[config.mk]
export PLATFORM = ihp-sg13g2
export DESIGN_NAME = tone_sequencer
export DESIGN_NICKNAME = d
export VERILOG_FILES = /design/src/rtl/tone_sequencer.sv
export SDC_FILE = /design/constraint.sdc
export NUM_CORES = 1
export LEC_CHECK = 0
export BUFFER_PORTS_ARGS = -buffer_cell sg13g2_buf_2
export CAP_MARGIN = 15
export CELL_PAD_IN_SITES_DETAIL_PLACEMENT = 2
export CELL_PAD_IN_SITES_GLOBAL_PLACEMENT = 2
export CORE_MARGIN = 25
export CORE_UTILIZATION = 30
export DETAILED_ROUTE_END_ITERATION = 16
export PLACE_DENSITY = 0.63
export SYNTH_ARGS = -nofsm -noshare
export SYNTH_HDL_FRONTEND = slang
export SYNTH_SLANG_ARGS = --single-unit
[constraint.sdc]
create_clock -name clk -period 4.5 [get_ports clk]
set_input_delay 0.9 -clock clk [delete_from_list [all_inputs] [get_ports clk]]
set_output_delay 0.9 -clock clk [all_outputs]
set_load 0.005 [all_outputs]
[src/rtl/tone_sequencer.sv]
// Note-table sequencer: fetches {freq, dur} entries and drives a registered
// freq word for the phase generator, with per-note timing, gaps and looping.
module tone_sequencer #(
  parameter int unsigned DEPTH    = 16,
  parameter int unsigned FREQ_W   = 13,
  parameter int unsigned DUR_W    = 8,
  parameter int unsigned TICK_DIV = 50000
) (
  input  logic                     clk,
  input  logic                     rst_n,
  input  logic                     wr_en,
  input  logic [$clog2(DEPTH)-1:0] wr_addr,
  input  logic [FREQ_W-1:0]        wr_freq,
  input  logic [DUR_W-1:0]         wr_dur,
  input  logic                     start,
  input  logic                     stop,
  input  logic                     loop_en,
  input  logic [$clog2(DEPTH)-1:0] last_idx,
  input  logic [3:0]               gap_ticks,
  output logic [FREQ_W-1:0]        freq,
  output logic                     busy,
  output logic [$clog2(DEPTH)-1:0] note_idx,
  output logic                     note_strobe,
  output logic                     done
);

  localparam int unsigned AW = $clog2(DEPTH);
  localparam int unsigned PW = $clog2(TICK_DIV);
  localparam int unsigned EW = FREQ_W + DUR_W;
  localparam logic [PW-1:0] TICK_LAST = PW'(TICK_DIV - 1);

  localparam logic [1:0] S_IDLE  = 2'd0;
  localparam logic [1:0] S_FETCH = 2'd1;
  localparam logic [1:0] S_PLAY  = 2'd2;
  localparam logic [1:0] S_GAP   = 2'd3;

  logic [EW-1:0]     tbl_mem [DEPTH];
  logic [EW-1:0]     rd_q;
  logic [FREQ_W-1:0] rd_freq;
  logic [DUR_W-1:0]  rd_dur;

  logic [1:0]        state_q,  state_d;
  logic [FREQ_W-1:0] freq_q,   freq_d;
  logic              busy_q,   busy_d;
  logic [AW-1:0]     idx_q,    idx_d;
  logic              strobe_q, strobe_d;
  logic              done_q,   done_d;
  logic [PW-1:0]     presc_q,  presc_d;
  logic [DUR_W-1:0]  dur_q,    dur_d;
  logic [3:0]        gap_q,    gap_d;

  logic tick;
  logic adv;
  logic fin;

  assign rd_freq = rd_q[EW-1:DUR_W];
  assign rd_dur  = rd_q[DUR_W-1:0];
  assign tick    = (presc_q == TICK_LAST);

  // Read address is the next note index, so the entry is ready during FETCH.
  always_ff @(posedge clk) begin
    if (wr_en) tbl_mem[wr_addr] <= {wr_freq, wr_dur};
    rd_q <= tbl_mem[idx_d];
  end

  always_comb begin
    state_d  = state_q;
    freq_d   = freq_q;
    idx_d    = idx_q;
    strobe_d = 1'b0;
    done_d   = 1'b0;
    presc_d  = presc_q;
    dur_d    = dur_q;
    gap_d    = gap_q;
    adv      = 1'b0;
    fin      = 1'b0;

    case (state_q)
      S_IDLE: begin
        if (start) begin
          idx_d   = '0;
          state_d = S_FETCH;
        end
      end
      S_FETCH: begin
        if (rd_dur == '0) begin
          fin = 1'b1;
        end else begin
          freq_d   = rd_freq;
          dur_d    = rd_dur;
          strobe_d = 1'b1;
          presc_d  = '0;
          state_d  = S_PLAY;
        end
      end
      S_PLAY: begin
        presc_d = tick ? '0 : presc_q + 1'b1;
        if (tick) begin
          dur_d = dur_q - 1'b1;
          if (dur_q == DUR_W'(1)) begin
            if (gap_ticks != 4'd0) begin
              freq_d  = '0;
              gap_d   = gap_ticks;
              presc_d = '0;
              state_d = S_GAP;
            end else begin
              adv = 1'b1;
            end
          end
        end
      end
      default: begin
        presc_d = tick ? '0 : presc_q + 1'b1;
        if (tick) begin
          gap_d = gap_q - 1'b1;
          if (gap_q == 4'd1) adv = 1'b1;
        end
      end
    endcase

    if (adv) begin
      if (idx_q == last_idx) begin
        if (loop_en) begin
          idx_d   = '0;
          state_d = S_FETCH;
        end else begin
          fin = 1'b1;
        end
      end else begin
        idx_d   = idx_q + 1'b1;
        state_d = S_FETCH;
      end
    end

    if (fin) begin
      freq_d  = '0;
      done_d  = 1'b1;
      state_d = S_IDLE;
    end

    // Stop overrides everything, including a start seen in the same cycle.
    if (stop) begin
      state_d  = S_IDLE;
      freq_d   = '0;
      idx_d    = idx_q;
      strobe_d = 1'b0;
      done_d   = 1'b0;
    end

    busy_d = (state_d != S_IDLE);
  end

  always_ff @(posedge clk) begin
    if (!rst_n) begin
      state_q  <= S_IDLE;
      freq_q   <= '0;
      busy_q   <= 1'b0;
      idx_q    <= '0;
      strobe_q <= 1'b0;
      done_q   <= 1'b0;
      presc_q  <= '0;
      dur_q    <= '0;
      gap_q    <= '0;
    end else begin
      state_q  <= state_d;
      freq_q   <= freq_d;
      busy_q   <= busy_d;
      idx_q    <= idx_d;
      strobe_q <= strobe_d;
      done_q   <= done_d;
      presc_q  <= presc_d;
      dur_q    <= dur_d;
      gap_q    <= gap_d;
    end
  end

  assign freq        = freq_q;
  assign busy        = busy_q;
  assign note_idx    = idx_q;
  assign note_strobe = strobe_q;
  assign done        = done_q;

endmodule

# Word level (Yosys, flattened, before mapping)
# Memory sizes are Yosys's and may differ from the RTL's. A register that Yosys moved wholly into a read port is not among the register bits.
# Index checks and enable logic that the tools add are counted.
dict set report word_totals {
  rom_bits 0
  mem_count 1
  ram_bits 336
  input_bits 39
  latch_bits 0
  ff_bits 50
  elab_cells 92
  output_inout_bits 20
}
dict set report classes {
  shifts 0
  n_mux 51
  n_eq_ne 10
  add_sub_neg 4
  bitwise_logic 4
  order_cmp 0
  multipliers 0
  n_reduce_logical 13
  div 0
}
# memory words width read_ports rd_ports_with_merged_regs write_ports line
set memory_table {}
lappend memory_table {tbl_mem 16 21 1 1 1 37} ;# logic [EW-1:0] tbl_mem [DEPTH];
# cell n
set ops {}
lappend ops {{16-bit 2-to-1 mux} 5}
lappend ops {{13-bit 2-to-1 mux} 4}
lappend ops {{16-bit case mux with 3 select lines} 1}
lappend ops {{4-bit 2-to-1 mux} 10}
lappend ops {{13-bit case mux with 2 select lines} 1}
lappend ops {{2-bit 2-to-1 mux} 10}
lappend ops {{16-bit by 1-bit adder with 16-bit output (second input constant)} 1}
lappend ops {{16-bit equality test (second input constant)} 1}
lappend ops {{8-bit 2-to-1 mux} 2}
lappend ops {{8-bit case mux with 2 select lines} 1}
lappend ops {{1-bit 2-to-1 mux} 14}
lappend ops {{8-bit by 1-bit equality test with 1-bit output (second input constant)} 1}
lappend ops {{8-bit logical NOT} 1}
lappend ops {{2-bit inequality test (second input constant)} 4}
lappend ops {{4-bit case mux with 2 select lines} 1}
lappend ops {{8-bit by 1-bit subtractor with 8-bit output (second input constant)} 1}
lappend ops {{2-bit case mux with 3 select lines} 1}
lappend ops {{3-bit OR reduction} 2}
lappend ops {{5-bit AND reduction} 1}
lappend ops {{4-bit by 1-bit adder with 4-bit output (second input constant)} 1}
lappend ops {{4-bit by 1-bit equality test with 1-bit output (second input constant)} 1}
lappend ops {{4-bit equality test} 1}
lappend ops {{1-bit inverter} 4}
lappend ops {{4-bit AND reduction} 1}
lappend ops {{other kinds (10)} 12}

# Longest topological paths before layout
# Gate-level depths: netlist of the first run.
dict set report depth {
  ltp_word 11
  depth_mapped 15
  ltp_nobuf 9
}

# Worst setup path before layout of the first run
# OpenSTA, ideal clock, no wires.
dict set report synth_path {
  path_kind {input-to-reg}
  start {input port gap_ticks[2]}
  end {register rd_q[0] (read register of tbl_mem)}
  t_required_ps 4366
  setup_ps 134
  setup_slack_ps 2009
  stages 13
  t_arrival_ps 2357
  n_path_buf 4
  cell_sequence {nor4_2 > nand4_1 > o21ai_1 > buf_2 > nand4_1 > a22oi_1 > buf_4 > buf_16 > buf_16 > mux2_1 > a22oi_1 > a21oi_2 > nor4_2}
}
dict set report synth_between {
  elab_chain_len 7
}
# element line
set synth_rtl {}
lappend synth_rtl {{start, declared} 19} ;# input logic [3:0] gap_ticks,
lappend synth_rtl {{4-bit nonzero test} 101} ;# if (gap_ticks != 4'd0) begin
lappend synth_rtl {{1-bit 2-to-1 mux} 101}
lappend synth_rtl {{1-bit 2-to-1 mux} 100} ;# if (dur_q == DUR_W'(1)) begin
lappend synth_rtl {{1-bit 2-to-1 mux} 98} ;# if (tick) begin
lappend synth_rtl {{1-bit case mux with 2 select lines} 78} ;# case (state_q)
lappend synth_rtl {{4-bit 2-to-1 mux} 121} ;# if (adv) begin
lappend synth_rtl {{4-bit 2-to-1 mux} 142} ;# if (stop) begin
lappend synth_rtl {{end, declared} 38} ;# logic [EW-1:0] rd_q;
# No other way between the ends.
# A chain may end at the register's enable or synchronous reset.

# Final worst setup path of the first run
dict set report layout_path {
  start {input port gap_ticks[2]}
  end {register rd_q[10] (read register of tbl_mem)}
}
# The elaborated chain is that of the path after synthesis.

==> results.cfg, run 1 <==
[outcome]
status = finished, final reports clean

[setup_path]
critPathTopFamily = buffers and inverters
crit_arrival_ps = 3660
worstRegToRegCells = 13
cpPeakStageDelay_ps = 280
critPathBufInv = 5
critPathKind = in2reg
cp_max_fo = 8
path_common_cell = buf_2
crit_path_top_delay_cell = a22oi_1
crit_required_ps = 4650
worstSetupEndpointType = register
crit_chain = buf_2 > nor4_2 > nand4_1 > o21ai_1 > nand4_1 > a22oi_1 > buf_2 > buf_2 > buf_1 > buf_1 > mux2_1 > a22oi_1 > a21oi_2 > nor4_2
cp-start-kind = input port
cp_num_cells = 14

[worst_hold_path]
min_path_type = reg2reg
whs_path_depth = 2

[synthesis]
synth_common_cells = dfrbpq_1 (407), mux2_1 (327), o21ai_1 (209), nand2_1 (195), inv_1 (173)
ys_warn_count = 1
synth-simple-area-share_pct = 11.15
synth_top_area_share_pct = 54.39
yosys-top-cells-area = dfrbpq_1 (54%), mux2_1 (16%), o21ai_1 (5.2%)
yosys.area.top_type = dfrbpq_1
yosysMostFrequentCell = dfrbpq_1
synth_xor_area_share_pct = 0.3563
syn_area_sq_um = 36660
synth_compound_gate_area_share_pct = 8.802
yosysSeqAreaShare_pct = 54.39
synth_comb_area_leader = multiplexers
synth_ff_type = dfrbpq_1
synth_cells = 1911
muxShareOfSynthArea_pct = 16.29
yosys_register_bits = 407
synth_cell_types = 38
syn-mean-instance-area_sq_um = 19.19

[timing]
tns_ps = 0
clock_skew_ps = 10.42
rsz0062_at_grt = no
slew_viol_final = 0
period_minus_slack_ps = 3501
drv_fanout = 0
hold_viol_final = 0
setup_viol = 0
tightest_slew_ps = 1067
min_period_over_period_pct = 77.80
max_freq_mhz = 285.6
slew-limit-headroom_pct = 57.43

[floorplanning]
die_w_microns = 399.6
die-area_sq_um = 159700
start_util_pct = 30.21
fp-row-count = 92
pin_count = 59
coreArea_sq_um = 121400
n_tap_cell = 0
die-height_microns = 399.6

[routing]
wirelength_microns = 83170
drc = 0
wl_per_cell_microns = 34.13
drt-pass1-iter-count = 4
vias_per_cell = 5.616
drt_iter0_drc = 494
ant_nets = 0
vias = 13690

[cts]
cts.path.max_buffers = 3
cts_made_buffers = 60
ctsHoldBuffers = 0
root_buffer = buf_16
cts_tree = done
post-cts-setup-buffer-count = 0
insertion_delay_ps = 300
clkSinkCount = 407
post_cts_resized = 0
h-tree-depth = 3
cts.reportedPaths.clkPinSlew_ps = 20

[final_layout]
antenna_cells = 0
layout-drive-gt1-share_pct = 7.714
nNetsFinal = 2472
syn2layout_area_growth_pct = 15.06

[place]
hpwlAfterDp_microns = 64460
port_buffers = 58
gpl.final_weighted_congestion = 0.4880

[run]
drv_cap = 0

[grt]
track_usage_pct = 6.756
antenna_found_initial = 0
grt_max_degree = 9
grt_first_pass_wirelength_microns = 123700
overflow = 0
grt_pass1_vias = 15720

[pwr]
pwr_density_cell_nw_per_um2 = 242.7
power_leakage_nw = 5122
p_total_mw = 10.24
ir_drop_mv = 4.749
-- routing by layer --
metal / track usage [%] / routed length [microns]
Metal5: 0 / 160
Metal4: 0.007848 / 514
Metal3: 11.28 / 37670
Metal2: 16.19 / 44830
-- power by group --
part | switching (mW) | internal [mW] | total [mW]
Sequential | 0.215 | 5.84 | 6.06
Combinational | 0.467 | 0.487 | 0.954
Clock | 1.12 | 2.10 | 3.23
Total | 1.81 | 8.43 | 10.2
-- registers in the layout (all words and copies together), names as in the netlist --
signal       cells
busy             1
done             1
dur_q            8
freq            13
gap_q            4
note_idx         4
note_strobe      1
presc_q         16
rd_q            21
state_q          2
tbl_mem        336
-- kinds of logic after synthesis --
family	count (synthesis)
AND/OR/NAND/NOR	467
flip-flops	407
buffers and inverters	374
multiplexers	328
AO/OA/AOI/OAI	325
XOR/XNOR	9
other	1
-- cell type report --
type                       instances  area [sq um]
fill                            8069         79170
sequential                       407         19940
multi-input combinational       1129         13420
tie                              407          2954
clock buffer                      65          2948
timing repair buffer             255          1980
inverter                         173         941.7
clock inverter                     1         5.443
-- layout by cell type (no fill, tap or decap), drive strengths merged, types with 7 or more instances in the layout --
cell type and n:
a21oi 36, a22oi 70, and2 12, buf 320, dfrbpq 407, inv 174
mux2 327, nand2 196, nand2b 31, nand3 33, nand4 9, nor2 116
nor2b 7, nor3 14, nor4 30, o21ai 209, or2 7, tiehi 407
-- worst paths after layout --
| check | startpoint | end | slack (ps) |
|---|---|---|---|
| setup reg to reg | dur_q[1]$_SDFFE_PN0P_ | rd_q[10]$_DFF_P_ | 1480 |
| setup / recovery | gap_ticks[2] | rd_q[10]$_DFF_P_ | 1000 |
| hold reg to reg | tbl_mem[10][14]$_DFFE_PP_ | tbl_mem[10][14]$_DFFE_PP_ | 300 |
| hold / removal | tbl_mem[10][14]$_DFFE_PP_ | tbl_mem[10][14]$_DFFE_PP_ | 300 |
-- worst min-delay path, cell delays in order (launching register included) --
cell	delay, ps
dfrbpq_1	160
inv_1	40
o21ai_1	60
-- metrics by stage --
stage / setup WS, ps / util [%] / cells / area (sq um) / hold WS (ps)
after floorplan: 2009 / - / 2317 / 39610 / 279.2
after global placement: 721.3 / 32.33 / 2371 / 39230 / 290.1
after detailed placement: 661.9 / 32.33 / 2371 / 39230 / 294.3
after CTS: 1013 / 34.76 / 2437 / 42180 / 304.5
after global routing: 788.9 / 34.76 / 2437 / 42180 / 318.0
final: 998.8 / 34.76 / 2437 / 42180 / 302.5
Note: power is estimated with default switching activity, not from simulation.
==> inputs of run 2 (changes only) <==
--- a/config.mk
+++ b/config.mk
@@ -5,6 +5,7 @@
 export SDC_FILE = /design/constraint.sdc
 export NUM_CORES = 1
 export LEC_CHECK = 0
+export ABC_AREA = 1
 export BUFFER_PORTS_ARGS = -buffer_cell sg13g2_buf_2
 export CAP_MARGIN = 15
 export CELL_PAD_IN_SITES_DETAIL_PLACEMENT = 2
@@ -12,7 +13,7 @@
 export CORE_MARGIN = 25
 export CORE_UTILIZATION = 30
 export DETAILED_ROUTE_END_ITERATION = 16
-export PLACE_DENSITY = 0.63
+export PLACE_DENSITY = 0.66
 export SYNTH_ARGS = -nofsm -noshare
 export SYNTH_HDL_FRONTEND = slang
 export SYNTH_SLANG_ARGS = --single-unit
==> constraint.sdc (replaced) <==
create_clock -name clk -period 3.49 [get_ports clk]
set_input_delay 0.698 -clock clk [delete_from_list [all_inputs] [get_ports clk]]
set_output_delay 0.698 -clock clk [all_outputs]
set_load 0.005 [all_outputs]
==> results.cfg, run 2 <==
[final_layout]
nNetsFinal = 3026
top_register = tbl_mem
largest_reg_flops = 336
syn2layout_area_growth_pct = 15.94
layout-drive-gt1-share_pct = 7.021
fillCellCount = 8609
layout_top_registers = tbl_mem (336), rd_q (21), presc_q (16)
layout_common_cells = dfrbpq_1 (407), tiehi (407), nand3_1 (397)
final_util_pct = 35.17

[timing]
slew-limit-headroom_pct = 65.87
fin_hold_ws_ps = 287.2
setup_viol = 0
clock_skew_ps = 8.864
hold_viol_final = 0
tns_ps = 0
rsz0062_at_grt = no
setup_ws_ps = 743.3
tightest_slew_ps = 855.9
slew_viol_final = 0
period_minus_slack_ps = 2747
min_period_over_period_pct = 78.70
drv_fanout = 0
max_freq_mhz = 364.1

[setup_path]
cp-start-kind = input port
crit_start = gap_ticks[2]
crit_required_ps = 3660
crit-reg2reg-launch = state_q[0]$_SDFF_PN0_
critPathKind = in2reg
crit_arrival_ps = 2920
cp_max_fo = 8
worstSetupEndpointType = register

[place]
gpl.final_weighted_congestion = 0.4851
hpwlAfterDp_microns = 73230
port_buffers = 58
dp_slack_ps = 450.8

[cts]
h-tree-depth = 3
cts.reportedPaths.clkPinSlew_ps = 30
cts.path.max_buffers = 3
ctsHoldBuffers = 0
root_buffer = buf_16
clkSinkCount = 407
cts_tree = done
post-cts-setup-buffer-count = 0
insertion_delay_ps = 300
post_cts_resized = 0
cts_made_buffers = 60

[pwr]
internal_power_mw = 10.71
sw_frac_of_total_pct = 18.28
power_leakage_nw = 5178
pwr_density_cell_nw_per_um2 = 299.4
p_switching_mw = 2.396
pwr-share-seq_pct = 58.8
pwr-share-clk_pct = 32.0
p_total_mw = 13.11
p_comb_share_pct = 9.2
ir_drop_mv = 6.927

[synthesis]
yosys.area.top_type = dfrbpq_1
ys_warn_count = 1
muxShareOfSynthArea_pct = 0
yosys-top-cells-area = dfrbpq_1 (53%), nand3_1 (9.5%), nand2_1 (7.5%)
syn_area_sq_um = 37770
syn-mean-instance-area_sq_um = 15.74
synth_common_cells = dfrbpq_1 (407), nand3_1 (397), nand2_1 (388), o21ai_1 (310), inv_1 (170)
synth_compound_gate_area_share_pct = 10.16
yosysSeqAreaShare_pct = 52.78
synth_xor_area_share_pct = 0.4227
synth_ff_type = dfrbpq_1
yosysMostFrequentCell = dfrbpq_1
synth-simple-area-share_pct = 27.34
yosys_register_bits = 407
synth_cell_types = 32
synth_comb_area_leader = simple AND/OR/NAND/NOR gates
synth_cells = 2400
synth_top_area_share_pct = 52.78

[floorplanning]
n_tap_cell = 0
die-height_microns = 404.8
die_w_microns = 404.8
fp-row-count = 93
coreArea_sq_um = 124500
die-area_sq_um = 163900
pin_count = 59
start_util_pct = 30.33

[worst_hold_path]
min-delay-start = tbl_mem[14][20]$_DFFE_PP_
min_path_type = reg2reg

[grt]
grt_first_pass_wirelength_microns = 143900
use_metal4_pct = 0
grt_pass1_vias = 19390
antenna_found_initial = 0
busiest_layer = Metal2
overflow = 0
grt_max_degree = 9
grt_use_metal3_pct = 12.76
track_usage_pct = 7.474
use_metal2_pct = 17.55

[routing]
drt_iter0_drc = 630
drc = 0
vias = 17130
wirelength_microns = 95330
drt-pass1-iter-count = 6
wl_per_cell_microns = 31.86
vias_per_cell = 5.725
ant_nets = 0

[outcome]
status = finished, final reports clean

[run]
drv_cap = 0
## run 2: changes by cell type after synthesis, moves of 10 or more
| cell | before | now |
|---|---|---|
| mux2_1 | 327 | 0 |
| nand2_1 | 195 | 388 |
| a22oi_1 | 70 | 20 |
| nand3_1 | 33 | 397 |
| nand2b_2 | 0 | 40 |
| nand3b_1 | 4 | 83 |
| nor4_2 | 25 | 0 |
| a21oi_2 | 20 | 0 |
| o21ai_1 | 209 | 310 |
| nand2b_1 | 31 | 111 |
| a21oi_1 | 16 | 74 |
| and2_1 | 12 | 2 |
## run 2: power by group through the flow
| stage | sequential (mW) | clock [mW] | combinational, mW |
|---|---|---|---|
| after floorplan | 7.63 | 0 | 0.937 |
| after global placement | 7.75 | 0 | 1.14 |
| after detailed placement | 7.77 | 0 | 1.20 |
| after CTS | 7.73 | 4.24 | 1.21 |
| after global routing | 7.79 | 4.41 | 1.37 |
| final | 7.71 | 4.19 | 1.21 |
## run 2: worst paths after layout
| path | to | slack [ps] | cells after the start |
|---|---|---|---|
| setup / recovery | rd_q[0]$_DFF_P_ | 740 | 18 |
| hold / removal | tbl_mem[14][20]$_DFFE_PP_ | 290 | 2 |
| setup reg to reg | rd_q[0]$_DFF_P_ | 860 | 17 |
| hold reg to reg | tbl_mem[14][20]$_DFFE_PP_ | 290 | 2 |
## run 2: worst max-delay path, stage by stage
cell and delay [ps]:
buf_2 60, nor2_1 70, nand3_1 130, nor2_1 80, nand2_1 60, nand2_1 120, nor2b_1 170, nand4_1 180
buf_1 200, buf_1 200, buf_1 150, buf_1 200, buf_1 180, nand3b_1 80, nand3_1 110, nand3_1 80
nand3_1 90, nand2_1 50
## run 2: final cells by class
type,instances,area [sq um],area share (%)
multi-input combinational,1599,14330,32.71
clock buffer,65,2948,6.732
antenna,1,5.443,0.01243
tie,407,2954,6.745
clock inverter,1,5.443,0.01243
inverter,172,939.9,2.146
sequential,407,19940,45.53
timing repair buffer,340,2676,6.111
## run 2: per-layer routing
metal   up-vias  routed length [microns]  share of wire (%)
Metal5        -                        0                  0
Metal4        0                      461               0.48
Metal2     8016                    50320                 53
Metal1     9019                        -                  -
Metal3       93                    44550                 47
## run 2: kinds of logic (layout without fill, tap and decap cells)
group | after synthesis | count (layout)
AOI/OAI and AO/OA | 414 | 414
xor gates and xnor gates | 11 | 11
DFF | 407 | 407
other | 1 | 408
buffers and inverters | 393 | 578
and+or+nand+nor | 1174 | 1174
## run 2: through the flow
stage / instance area, sq um / cells
after floorplan: 40720 / 2806
after global placement: 40830 / 2925
after detailed placement: 40830 / 2925
after CTS: 43790 / 2991
after global routing: 43790 / 2991
final: 43790 / 2992
==> inputs of run 3 (changes only) <==
--- a/config.mk
+++ b/config.mk
@@ -5,7 +5,7 @@
 export SDC_FILE = /design/constraint.sdc
 export NUM_CORES = 1
 export LEC_CHECK = 0
-export ABC_AREA = 1
+export ABC_AREA = 0
 export BUFFER_PORTS_ARGS = -buffer_cell sg13g2_buf_2
 export CAP_MARGIN = 15
 export CELL_PAD_IN_SITES_DETAIL_PLACEMENT = 2
@@ -13,7 +13,7 @@
 export CORE_MARGIN = 25
 export CORE_UTILIZATION = 30
 export DETAILED_ROUTE_END_ITERATION = 16
-export PLACE_DENSITY = 0.66
+export PLACE_DENSITY = 0.65
 export SYNTH_ARGS = -nofsm -noshare
 export SYNTH_HDL_FRONTEND = slang
 export SYNTH_SLANG_ARGS = --single-unit
==> constraint.sdc (replaced) <==
create_clock -name clk -period 2.5 [get_ports clk]
set_input_delay 0.5 -clock clk [delete_from_list [all_inputs] [get_ports clk]]
set_output_delay 0.5 -clock clk [all_outputs]
set_load 0.005 [all_outputs]
==> results.cfg, run 3 (synthesis results as in run 1) <==
[pwr]
pwr_density_cell_nw_per_um2 = 424.6
ir_drop_mv = 11.12
power_leakage_nw = 5069
p_total_mw = 18.40

[final_layout]
mostFrequentLayoutCell = tiehi
largest_reg_flops = 336
layout_common_cells = tiehi (407), dfrbpq_1 (406), mux2_1 (327)
antenna_cells = 0
fin_area_sq_um = 43340
layout-drive-gt1-share_pct = 10.79
final_util_pct = 35.71
layout_top_registers = tbl_mem (336), rd_q (21), presc_q (16)
nNetsFinal = 2518
top_register = tbl_mem
syn2layout_area_growth_pct = 18.21

[routing]
drt_iter0_drc = 461
vias_per_cell = 5.583
wl_per_cell_microns = 33.26
wirelength_microns = 82590
ant_nets = 0
metal3_wirelength_microns = 37600
wl_metal2_microns = 44650
vias = 13860
wl_metal4_microns = 332
drt-pass1-iter-count = 4
drc = 0

[setup_path]
cp_max_fo = 8
crit_arrival_ps = 2460
critPathKind = reg2reg
cp-start-kind = register
worstSetupEndpointType = register
crit_required_ps = 2620

[cts]
clkSinkCount = 407
insertion_delay_ps = 300
cts_made_buffers = 60
cts.reportedPaths.clkPinSlew_ps = 30
root_buffer = buf_16
cts.path.max_buffers = 3
cts_tree = done
h-tree-depth = 3

[grt]
grt_first_pass_wirelength_microns = 123300
grt_max_degree = 9
track_usage_pct = 6.700
grt_pass1_vias = 15840
overflow = 0
antenna_found_initial = 1

[timing]
min_period_over_period_pct = 93.67
slew-limit-headroom_pct = 76.29
clock_skew_ps = 9.357
period_minus_slack_ps = 2342
tightest_slew_ps = 594.6
setup_viol = 0
slew_viol_final = 0
rsz0062_at_grt = no
hold_viol_final = 0
max_freq_mhz = 427.0
drv_fanout = 0
setup_ws_ps = 158.3

[place]
dp_slack_ps = -288.6
hpwlAfterDp_microns = 62580
port_buffers = 58
place_area_sq_um = 40280
gpl.final_weighted_congestion = 0.4919

[floorplanning]
n_tap_cell = 0
pin_count = 59
die-area_sq_um = 159700
fp-row-count = 92
die_w_microns = 399.6
die-height_microns = 399.6
coreArea_sq_um = 121400
start_util_pct = 30.21

[outcome]
status = finished, final reports clean

[run]
drv_cap = 0

[worst_hold_path]
min_path_type = reg2reg
==> run 3: cell types whose count changed in the layout (fill, tap and decap cells not counted), moves of 25 or more <==
cell / change
o21ai_1: -101
a22oi_1: +50
nand2_1: -193
buf_1: -98
nand2b_2: -40
nor4_2: +25
nand2b_1: -80
nand3_1: -364
a21oi_1: -59
mux2_1: +327
nand3b_1: -79
buf_8: +35
==> run 3: per-stage QoR <==
step	hold WS, ps	TNS, ps	cells
after floorplan	279.2	0	2317
after CTS	305.7	0	2472
final	301.2	0	2483
after detailed placement	296.4	-1916	2406
after global routing	320.3	0	2483
after global placement	290.3	-1073	2406
==> run 3: where the power goes <==
group / internal [mW] / switching, mW / total, mW
Combinational: 0.882 / 0.796 / 1.68
Clock: 3.78 / 2.04 / 5.82
Sequential: 10.5 / 0.393 / 10.9
==> run 3: final timing paths <==
| path | from | endpoint | slack (ps) | depth (start not counted) |
|---|---|---|---|---|
| worst max-delay path | presc_q[1]$_SDFFE_PN0P_ | rd_q[14]$_DFF_P_ | 160 | 13 |
| worst min-delay path | tbl_mem[11][10]$_DFFE_PP_ | tbl_mem[11][10]$_DFFE_PP_ | 300 | 2 |
| worst max register to register | presc_q[1]$_SDFFE_PN0P_ | rd_q[14]$_DFF_P_ | 160 | 13 |
| worst min register to register | tbl_mem[11][10]$_DFFE_PP_ | tbl_mem[11][10]$_DFFE_PP_ | 300 | 2 |
==> run 3: what timing repair did <==
| action | in CTS | in global routing |
|---|---|---|
| hold buffers | 0 | 0 |
| setup buffers | 0 | 11 |
| gates resized for setup | 1 | 3 |
| pin swaps | 2 | 6 |
| endpoints found under the setup margin | 1 | 15 |
==> run 3: cell type report <==
class	instances	area [sq um]
fillers	8033	78010
repair buffers	301	3126
tie cells	407	2954
clock inverters	1	5.443
multi-input cells	1129	13420
inverters	173	941.7
flip-flops and latches	407	19940
clock buffers	65	2948
==> run 3: worst max-delay path, cell delays in order (launching register included) <==
cell and delay, ps:
dfrbpq_1 230, and4_2 220, and4_1 200, and4_2 240
buf_1 110, nand3_1 100, a221oi_1 170, buf_4 170
nor2_2 90, buf_8 120, buf_1 100, a22oi_1 100
a21oi_2 110, nor4_2 200
==> run 3: metal layers <==
metal	vias to the layer above	share of wire, %	global-route usage [%]
Metal1	7446	-	-
Metal2	6345	54	15.87
Metal3	72	46	11.32
Metal4	0	0.40	0.01570
Metal5	-	0	0
